File: config.mk
export PLATFORM = ihp-sg13g2
export DESIGN_NAME = seq_shift_add_multiplier
export DESIGN_NICKNAME = d
export VERILOG_FILES = /design/src/rtl/seq_shift_add_multiplier.sv
export SDC_FILE = /design/constraint.sdc
export NUM_CORES = 1
export LEC_CHECK = 0
export ABC_AREA = 1
export BUFFER_PORTS_ARGS = -buffer_cell sg13g2_buf_2
export CAP_MARGIN = 15
export CORE_MARGIN = 24
export CORE_UTILIZATION = 40
export CTS_BUF_LIST = sg13g2_buf_4
export DETAILED_ROUTE_END_ITERATION = 7
export GPL_TIMING_DRIVEN = 1
export PLACE_DENSITY = 0.71
export SLEW_MARGIN = 20
export SYNTH_ARGS = -nofsm -noshare
export SYNTH_HDL_FRONTEND = slang
export SYNTH_SLANG_ARGS = --single-unit
export TNS_END_PERCENT = 10
File: constraint.sdc
create_clock -name clk -period 2.8 [get_ports clk]
set_clock_uncertainty 0.15 [all_clocks]
set_input_delay 0.42 -clock clk [delete_from_list [all_inputs] [get_ports clk]]
set_output_delay 0.42 -clock clk [all_outputs]
set_load 0.01 [all_outputs]
File: src/rtl/seq_shift_add_multiplier.sv
// Iterative unsigned shift-and-add multiplier (MULTU path): one partial product per BUSY cycle.
// Optional build macro MULT_EARLY_TERM_EN ends BUSY as soon as the remaining multiplier bits are zero.
//
//   state | meaning
//   IDLE  | waiting for Start
//   BUSY  | adding one partial product per cycle
//   DONE  | Product valid, Done pulse; Start here begins the next operation
module seq_shift_add_multiplier #(
  parameter int WIDTH = 32
) (
  input  logic               clk,
  input  logic               reset,
  input  logic               Start,
  input  logic [WIDTH-1:0]   A,
  input  logic [WIDTH-1:0]   B,
  output logic               Busy,
  output logic               Done,
  output logic [2*WIDTH-1:0] Product
);

  localparam int CNT_W = $clog2(WIDTH) + 1;

  typedef enum logic [1:0] {
    IDLE = 2'd0,
    BUSY = 2'd1,
    DONE = 2'd2
  } state_t;

  state_t             state, state_nxt;
  logic [2*WIDTH-1:0] acc, mcand, acc_sum;
  logic [WIDTH-1:0]   mplier;
  logic [CNT_W-1:0]   cnt;
  logic               load, early_stop, last_step;

  always_comb begin
    acc_sum   = mplier[0] ? (acc + mcand) : acc;
    last_step = (cnt == CNT_W'(1));
`ifdef MULT_EARLY_TERM_EN
    early_stop = (mplier == '0);
`else
    early_stop = 1'b0;
`endif
  end

  always_ff @(posedge clk) begin
    if (reset) state <= IDLE;
    else       state <= state_nxt;
  end

  always_comb begin
    state_nxt = state;
    load      = 1'b0;
    Busy      = (state == BUSY);
    Done      = (state == DONE);
    case (state)
      IDLE: begin
        if (Start) begin
          load      = 1'b1;
          state_nxt = BUSY;
        end
      end
      BUSY: begin
        if (early_stop || last_step) state_nxt = DONE;
      end
      DONE: begin
        // Start in DONE is accepted so back-to-back operations have no gap
        if (Start) begin
          load      = 1'b1;
          state_nxt = BUSY;
        end else begin
          state_nxt = IDLE;
        end
      end
      default: state_nxt = IDLE;
    endcase
  end

  always_ff @(posedge clk) begin
    if (reset) begin
      acc     <= '0;
      mcand   <= '0;
      mplier  <= '0;
      cnt     <= '0;
      Product <= '0;
    end else if (load) begin
      acc    <= '0;
      mcand  <= {{WIDTH{1'b0}}, A};
      mplier <= B;
      cnt    <= CNT_W'(WIDTH);
    end else if (state == BUSY) begin
      if (early_stop) begin
        Product <= acc;
      end else begin
        acc    <= acc_sum;
        mcand  <= mcand << 1;
        mplier <= mplier >> 1;
        cnt    <= cnt - CNT_W'(1);
        if (last_step) Product <= acc_sum;
      end
    end
  end

endmodule

==> results of run 1 <==
[state kept, by name, indices dropped and copies added (netlist names)]
register	cells
mcand	64
mplier	32
Product	64
acc	64
cnt	6
state	2
[path summary, 6_finish.rpt]
kind,from,endpoint,slack [ns],depth (start not counted)
worst max-delay path,mcand[1],acc[61],-0.43,43
worst min-delay path,A[25],mcand[25],0.08,3
worst max register to register,mcand[1],acc[61],-0.43,43
worst min register to register,mplier[10],mplier[10],0.16,2
[per-stage QoR]
| stage | cells | total power [mW] | worst slack (ns) |
|---|---|---|---|
| floorplan | 1930 | 5.487 | 0.007975 |
| global placement | 2163 | 5.734 | -0.1434 |
| detailed placement | 2163 | 5.761 | -0.2771 |
| CTS | 2380 | 7.401 | -0.2408 |
| global route | 2344 | 7.711 | -0.6953 |
| finish | 2344 | 7.394 | -0.4335 |
[routing by layer]
| metal | vias up | GRT usage (%) | wire length [um] |
|---|---|---|---|
| Metal5 | - | 0 | 0 |
| Metal4 | 0 | 0.5135 | 1845 |
| Metal3 | 279 | 12.45 | 22350 |
| Metal2 | 5649 | 18.34 | 25960 |
| Metal1 | 6897 | - | - |
[power breakdown]
| group | switching, mW | internal, mW |
|---|---|---|
| Sequential | 0.0898 | 4.74 |
| Combinational | 0.617 | 0.312 |
| Clock | 0.853 | 0.782 |
[what timing repair did]
item                                   CTS  global route
endpoints found under the hold margin    0             2
hold buffers                             0             1
setup buffers                          135            21
setup endpoints to repair               40            79
pin swaps                                8            12
resized for setup                       32            50
[cell families after synthesis]
kind of cell / count (synthesis) / share of synthesized area (%)
other: 1 / 0.02994
and+or+nand+nor: 493 / 16.92
xor gates and xnor gates: 53 / 3.173
DFF: 232 / 46.88
AOI/OAI and AO/OA: 606 / 24.23
buffers and inverters: 314 / 8.764
[placed cells by master (no fill, tap or decap), types with 3 or more instances in the layout]
cell,n
a21oi_1,240
nor2_1,147
dfrbpq_2,4
inv_2,11
nor2b_1,61
xor2_1,9
buf_8,4
xnor2_1,44
nor4_1,5
tiehi,232
nand2b_1,18
and2_1,4
a22oi_1,3
buf_4,57
inv_4,3
buf_1,269
nand2_2,80
inv_1,228
a221oi_1,65
dfrbpq_1,228
a21oi_2,47
nand2_1,129
buf_2,155
o21ai_1,249
nand3_1,29
nor3_1,10
nand2b_2,3
[worst max-delay path, delay by kind of cell (launching register included)]
kind                   cells  cell delay, ns
AO/OA/AOI/OAI              2            0.19
AND/OR/NAND/NOR           38            2.35
XOR/XNOR                   1            0.09
buffers and inverters      2            0.11
flip-flops                 1            0.21
[cell type report]
class                      instances  area [um^2]
clock buffer                      57        827.4
inverter                         217         1194
tie                              232         1684
sequential                       232        11370
multi-input combinational       1152        11050
timing repair buffer             429         3469
fill                            3556        29700
clock inverter                    25        159.7
==> impl_results.md, run 1 <==
- Post-synth top cells: a21oi_1, o21ai_1, dfrbpq_1
- Die height: between 200 and 300 um
- Fin. max-slew vios: 0
- Status: finished with violations
- Maximum buffer depth of the clock tree: 3
- Crit-path max cell delay: between 0.2 and 0.25 ns
- Taps Inserted: 0
- HPWL Detailed: between 30000 and 40000 um
- Vias: between 10k and 15k
- Clock transition at path regs: roughly 0.050 ns
- Vias in the first global route: ~13k
- Setup TNS: -16.67 ns
- Residual DRC: 0
- Crit share post-route: 115.5%
- CORE AREA: a little under 0.06 mm^2
- Critical-path top delay cell: dfrbpq_2
- Initial Util: approximately two fifths
- First-pass GRT wire length: between 80000 and 90000 um
- Total wire length: 50160 um
- Minimum clock period: 3.233 ns
- Design Area, Final: between 0.02 and 0.03 mm^2
- Maximum vdd drop: approximately 15 mV
- Setup violators final: 58
- Util after Layout: between 50% and 60%
- Routed Antenna Nets: 0
- Required @ worst endpoint: approximately 2.9 ns
- Synth area leaders: dfrbpq_1, a21oi_1, o21ai_1, inv_1, nor2_1
- Routed WL per cell: between 20 and 25 um
- PortBufs: about 130
- Chip Width: between 200 and 300 um
- Yosys warning count: 1
- Pleak: around 2000 nW
- Syn_area_per_cell: about 14 um^2
- CTS tree: built
- Row count: between 60 and 70
- CTS Buf Count: 52
- Drt pass-1 iters: 4
- Area post-placement: 0.02769 mm^2
- # H-tree levels: 3
- Die outline area: 0.08655 mm^2
- Max-fanout violation count: 0
- Share of cells above drive strength 1: 15.74%
- Worst-Skew Late Latency: 0.40 ns
- IO Pins: approximately 130
- Final net count: between 2k and 2.5k
- Synth cell types: 28
- Max Fclk: 0.3093 GHz
- Vias per inst: approximately 5.5
- Largest net degree at the start of global routing: 9
- Synth top area share: 46.88%
- Ant diodes: 0
- PD cells: 248.5 mW/mm^2
- Worst min-delay path category: in -> reg
- Kind of critical path: reg -> reg
- #FFs+latches synth: 232
- DR iter-0 viols: between 600 and 700
- Sequential area share after synthesis: 46.88%
- Crit path max fanout: 4
- Worst-Margin Slew: between 0.3 and 0.4 ns
- Top_reg_cell synth: dfrbpq_1
- Failing checks: negative setup slack
- Fin. Hold Viols: 0
- Worst path most repeated cell: nand2_2
- Min Hold Slack: ~0.084 ns
- Initial antenna violation count: 0
- Area delta synth->final: 22.74%
- GPL Wtd Cong: between 0.5 and 0.6
- Most common cell in the netlist: a21oi_1
- Headroom to the max-slew limit: about 87%
- Root Driver: buf_4
- GRT Util Overall: between 7 and 8%
- Synth area leader: dfrbpq_1
- Final worst setup slack: -0.4335 ns
- RSZ-0062 raised after global routing: yes
- Synthesized area: around 0.024 mm^2
- WP data arrival: roughly 3.4 ns
- # Max-Cap Violations: 0
- GRT Residual Overflow: 0
- Startpoint Class: flip-flop
- Post-synthesis cell count: between 1.5k and 2k
- Clock sink count: 232
- Crit path capture type: flip-flop
(Power assumes the default switching activity.)
==> run 2, diff against run 1 <==
==> constraint.sdc (replaced) <==
create_clock -name clk -period 2.7 [get_ports clk]
set_clock_uncertainty 0.15 [all_clocks]
set_input_delay 0.405 -clock clk [delete_from_list [all_inputs] [get_ports clk]]
set_output_delay 0.405 -clock clk [all_outputs]
set_load 0.01 [all_outputs]
==> run 2 against run 1 <==
The flow still finishes with violations (negative setup slack); die area did not move; total power rose by 3.7%; clock power rose by 3%; count of clock-buffer cells in the layout did not move; routed wire length rose by 1.9%; combinational power rose by 4.8%; sequential share of layout area rose by 0.11 points; maximum frequency rose by 0.93%; hold slack got worse by 0.029 ns; non-clock buffer count fell by 12; cell count fell by 0.43%; largest power group unchanged.
==> impl_results.md, run 2 (synthesis gave the netlist of run 1 again) <==
- Vias in the first global route: 13.12k (-1.2%)
- Area delta synth->final: 22.37%
- R2r setup slk: -0.50 ns (-0.07 ns)
- Top Registers: Product (64), acc (64), mcand (64)
- Max-fanout violation count: 0 (unchanged)
- Required @ worst endpoint: 2.81 ns (-0.11 ns)
- Status: finished with violations
- WP data arrival: 3.32 ns (-0.03 ns)
- Min Hold Slack: 0.05449 ns (-0.02915 ns)
- Final worst setup slack: -0.5037 ns (-0.07022 ns)
- CORE AREA: 0.05945 mm^2 (unchanged)
- Max Fclk: 0.3121 GHz (+0.93%)
- GRT Util Overall: 7.822% (+0.15 points)
- Pleak: 1971 nW (about the same)
- Crit path capture type: flip-flop
- Share of cells above drive strength 1: 15.72% (-0.018 points)
- RSZ-0062 raised after global routing: yes
- Routed Antenna Nets: 0 (unchanged)
- Clock sink count: 232 (unchanged)
- Die height: 294.2 um (unchanged)
- Final net count: 2370 (-0.55%)
- Setup violators final: 57 (-1.7%)
- GPL Wtd Cong: 0.5328 (+1.9%)
- Taps Inserted: 0 (unchanged)
- Headroom to the max-slew limit: 88.82% (+2.0 points)
- Total wire length: 51130 um (+1.9%)
- Design Area, Final: 0.02967 mm^2 (-0.30%)
- Clock transition at path regs: 0.05 ns (about the same)
- Residual DRC: 0 (unchanged)
- Drt pass-1 iters: 5 (+1)
- Pwr Total: 7.667 mW (+3.7%)
- Post-CTS Hold Buffers: 0 (unchanged)
- Kind of critical path: reg -> reg
- Commonest cells after routing, fill and taps aside: buf_1, o21ai_1, tiehi, inv_1, a21oi_1
- Initial antenna violation count: 0 (unchanged)
- Worst path most repeated cell: nand2_2
- Crit path max fanout: 4 (unchanged)
- CTS Buf Count: 51 (-1.9%)
- Crit share post-route: 118.7% (+3.2 points)
- Failing checks: negative setup slack
- Root Driver: buf_4
- CTS tree: built
- Util after Layout: 49.90% (-0.15 points)
- Ant diodes: 0 (unchanged)
- # Max-Cap Violations: 0 (unchanged)
- GRT Residual Overflow: 0 (unchanged)
- Worst min-delay path category: in -> reg
- Maximum buffer depth of the clock tree: 3 (unchanged)
- Initial Util: 40.78% (unchanged)
- Vias per inst: 5.437 (-0.63%)
- Die outline area: 0.08655 mm^2 (unchanged)
- # H-tree levels: 3 (unchanged)
- Chip Width: 294.2 um (unchanged)
- HPWL Detailed: 39210 um (+3.3%)
- Worst-Margin Slew: 0.2804 ns (-0.05025 ns)
- Area post-placement: 0.02776 mm^2 (+0.25%)
- Minimum clock period: 3.204 ns (-0.02978 ns)
- Maximum vdd drop: 5.631 mV (-63%)
- Fin. max-slew vios: 0 (unchanged)
- Most common cell after layout, fill and taps aside: buf_1
- Critical-path top delay cell: dfrbpq_2
- Place WS: -0.2753 ns (+0.001787 ns)
- Largest net degree at the start of global routing: 9 (unchanged)
- Row count: 64 (unchanged)
- First-pass GRT wire length: 82060 um (+1.6%)
- Routed WL per cell: 21.90 um (+2.4%)
- DR iter-0 viols: 591 (-4.1%)
- PortBufs: 132 (unchanged)
- Startpoint Class: flip-flop
- Vias: 12.69k (-1.1%)
- PD cells: 258.4 mW/mm^2 (+4.0%)
- Fin. Hold Viols: 0 (unchanged)
- Worst-Skew Late Latency: 0.39 ns (about the same)
- Crit-path max cell delay: 0.21 ns (about the same)
- IO Pins: 133 (unchanged)
==> run 2: cell types whose count changed in the layout (fill, tap and decap cells not counted), moves of 4 or more <==
cell / before / now
buf_2: 155 / 145
a21oi_1: 240 / 232
a21oi_2: 47 / 55
nand2_1: 129 / 123
nand2_2: 80 / 86
inv_1: 228 / 232
==> run 2: routing by layer <==
metal / track usage (%) / up-vias / wire [um]
Metal5: 0 / - / 0
Metal4: 0.4188 / 0 / 1632
Metal3: 12.67 / 249 / 22860
Metal2: 18.86 / 5566 / 26630
Metal1: - / 6875 / -
==> run 2: layout make-up <==
cell class | instances | area, um^2
flip-flops and latches | 232 | 11370
multi-input cells | 1152 | 11120
inverters | 217 | 1194
tie cells | 232 | 1684
repair buffers | 417 | 3313
clock buffers | 57 | 827.4
clock inverters | 27 | 163.3
fillers | 3590 | 29790
==> run 2: path summary, 6_finish.rpt <==
path         cells after the start  startpoint           to
max                             40    mcand[1]  Product[32]
min                              2       reset       cnt[5]
min reg2reg                      2  mplier[13]   mplier[13]
max reg2reg                     40    mcand[1]  Product[32]
==> run 2: report_power, final <==
| part | switching, mW | internal [mW] |
|---|---|---|
| registers | 0.0947 | 4.91 |
| logic | 0.650 | 0.324 |
| clock network | 0.874 | 0.810 |
| total | 1.62 | 6.05 |
==> run 2: timing repair <==
| action | CTS | global route |
|---|---|---|
| setup buffers | 125 | 7 |
| resized for setup | 33 | 46 |
| gates cloned | 0 | 0 |
| pin swaps | 9 | 7 |
| setup endpoints to repair | 42 | 78 |
| hold endpoints to repair | 0 | 0 |
==> run 2: worst max-delay path, delay by kind of cell, from the launching register on <==
family,cells,cell delay [ns]
DFF,1,0.21
buffers and inverters,11,0.73
xor gates and xnor gates,1,0.10
AOI/OAI and AO/OA,3,0.30
and+or+nand+nor,25,1.57
==> run 2: through the flow <==
| step | setup TNS [ns] | std cells |
|---|---|---|
| after global routing | -33.48 | 2334 |
| after global placement | -3.604 | 2174 |
| final | -18.14 | 2334 |
| after detailed placement | -6.719 | 2175 |
| after floorplan | -0.2788 | 1930 |
| after CTS | -8.203 | 2384 |
==> run 3, diff against run 2 <==
==> constraint.sdc (replaced) <==
create_clock -name clk -period 2.7 [get_ports clk]
set_clock_uncertainty 0.15 [all_clocks]
set_input_delay 0.135 -clock clk [delete_from_list [all_inputs] [get_ports clk]]
set_output_delay 0.135 -clock clk [all_outputs]
set_load 0.01 [all_outputs]
==> run 3 against run 2 <==
The run still ends with negative setup slack unresolved; count of clock-buffer cells in the layout unchanged; critical path type unchanged; sequential share of layout area down 1.1 points; routed wire length increased by 2.1%.
==> impl_results.md, run 3 (synthesis gave the netlist of run 1 again) <==
- Status: finished with violations
- Failing checks: negative setup slack
- CTS Buf Count: 52 (+2.0%)
- Reg area: 0.01137 mm^2 (unchanged)
- Vias: 12.99k (+2.3%)
- Worst-Skew Late Latency: 0.40 ns (about the same)
- Minimum clock period: 3.127 ns (-0.07634 ns)
- Headroom to the max-slew limit: 81.95% (-6.9 points)
- Maximum vdd drop: 3.712 mV (-34%)
- Setup TNS: -13.94 ns (+4.197 ns)
- Ant diodes: 0 (unchanged)
- Top Registers: Product (64), acc (64), mcand (64)
- Maximum buffer depth of the clock tree: 3 (unchanged)
- Vias per inst: 5.469 (+0.58%)
- Fin. Hold Viols: 0 (unchanged)
- Crit-path max cell delay: 0.21 ns (about the same)
- Clock transition at path regs: 0.05 ns (about the same)
- Crit path capture type: flip-flop
- Drt pass-1 iters: 5 (unchanged)
- DR iter-0 viols: 595 (+0.68%)
- Die outline area: 0.08655 mm^2 (unchanged)
- Residual DRC: 0 (unchanged)
- Worst-Margin Slew: 0.4525 ns (+0.1721 ns)
- Vias in the first global route: 13.38k (+2.0%)
- Kind of critical path: reg -> reg
- Root Driver: buf_4
- Worst min-delay path category: in -> reg
- Pleak: 1947 nW (-1.2%)
- Crit path max fanout: 4 (unchanged)
- # Max-Cap Violations: 0 (unchanged)
- Row count: 64 (unchanged)
- Reg2reg path depth: 43 (+7.5%)
- CTS tree: built
- Critical-path top delay cell: dfrbpq_2
- CORE AREA: 0.05945 mm^2 (unchanged)
- Required @ worst endpoint: 2.82 ns (about the same)
- Setup violators final: 50 (-12%)
- Routed Antenna Nets: 0 (unchanged)
- GPL Wtd Cong: 0.5322 (-0.11%)
- Largest net degree at the start of global routing: 9 (unchanged)
- Die height: 294.2 um (unchanged)
- # H-tree levels: 3 (unchanged)
- Final net count: 2409 (+1.6%)
- WP data arrival: 3.25 ns (-0.07 ns)
- Hold path cells: 4 (+2)
- Fill count: 3502 (-2.5%)
- PD cells: 254.8 mW/mm^2 (-1.4%)
- Startpoint Class: flip-flop
- IO Pins: 133 (unchanged)
- Taps Inserted: 0 (unchanged)
- GRT Residual Overflow: 0 (unchanged)
- Clock sink count: 232 (unchanged)
- Area of the multi-input gates: 0.01108 mm^2 (-0.33%)
- HPWL Detailed: 38710 um (-1.3%)
- DP Cell Count: 2155 (-0.92%)
- Routed WL per cell: 21.97 um (+0.31%)
- GRT Util Overall: 7.954% (+0.13 points)
- Crit share post-route: 115.8% (-2.8 points)
- PortBufs: 132 (unchanged)
- Chip Width: 294.2 um (unchanged)
- Area delta synth->final: 25.88%
- Commonest cells after routing, fill and taps aside: o21ai_1, buf_1, tiehi, a21oi_1, inv_1
- RSZ-0062 raised after global routing: yes
- Initial Util: 40.78% (unchanged)
- Final worst setup slack: -0.4273 ns (+0.07634 ns)
- First-pass GRT wire length: 83720 um (+2.0%)
- Most common cell after layout, fill and taps aside: o21ai_1
- Share of cells above drive strength 1: 15.28% (-0.44 points)
- Worst path most repeated cell: nand2_2
- Place WS: -0.3329 ns (-0.05759 ns)
- Post-Layout Cell Count: 2375 (+1.8%)
- Max-fanout violation count: 0 (unchanged)
- Max Fclk: 0.3198 GHz (+2.4%)
- Fin. max-slew vios: 0 (unchanged)
- Initial antenna violation count: 0 (unchanged)
- Total wire length: 52180 um (+2.1%)
==> run 3: worst paths after layout <==
path | startpoint | end | slack, ns
max reg2reg | mcand[1] | Product[61] | -0.43
min reg2reg | mplier[4] | mplier[4] | 0.16
max | mcand[1] | Product[61] | -0.43
min | Start | mcand[26] | 0.03
==> run 3: final cells by class <==
class | instances | share of cell area (%)
Sequential cell | 232 | 37.26
Multi-Input combinational cell | 1152 | 36.30
Timing Repair Buffer | 455 | 13.63
Tie cell | 232 | 5.517
Inverter | 217 | 3.906
Clock buffer | 57 | 2.711
Clock inverter | 30 | 0.6718
==> run 3: what timing repair did <==
item                                    CTS  global route
endpoints found under the hold margin    67             0
setup buffers                           103             7
endpoints found under the setup margin   42            71
gates resized for setup                  28            37
pin swaps                                 4             6
hold buffers                             65             0
==> run 3: metal layers <==
layer	share of wire (%)	GRT usage (%)	wire, um	vias up
Metal5	0	0	0	-
Metal4	3.6	0.5634	1890	0
Metal3	44	12.61	22910	254
Metal2	52	19.38	27380	5774
Metal1	-	-	-	6960
==> run 3: power by group <==
group,internal [mW],switching [mW]
combinational,0.365,0.652
sequential,4.91,0.0963
clock,0.826,0.923
==> run 3: stage by stage <==
stage	cell area [um^2]	util, %	power [mW]	hold WS, ns
5_1_grt	30520	51.33	8.108	0.01567
4_1_cts	30590	51.46	7.778	0.01906
3_3_place_gp	27610	46.44	5.938	0.1369
2_1_floorplan	25950	-	5.691	0.09449
6_report	30520	51.33	7.775	0.03010
3_5_place_dp	27610	46.44	5.968	0.1469
==> run 3: worst max-delay path: cells and delay by family, from the launching register on <==
family	cells	cell delay, ns
and+or+nand+nor	38	2.25
xor gates and xnor gates	1	0.10
AOI/OAI and AO/OA	2	0.17
buffers and inverters	2	0.14
DFF	1	0.21
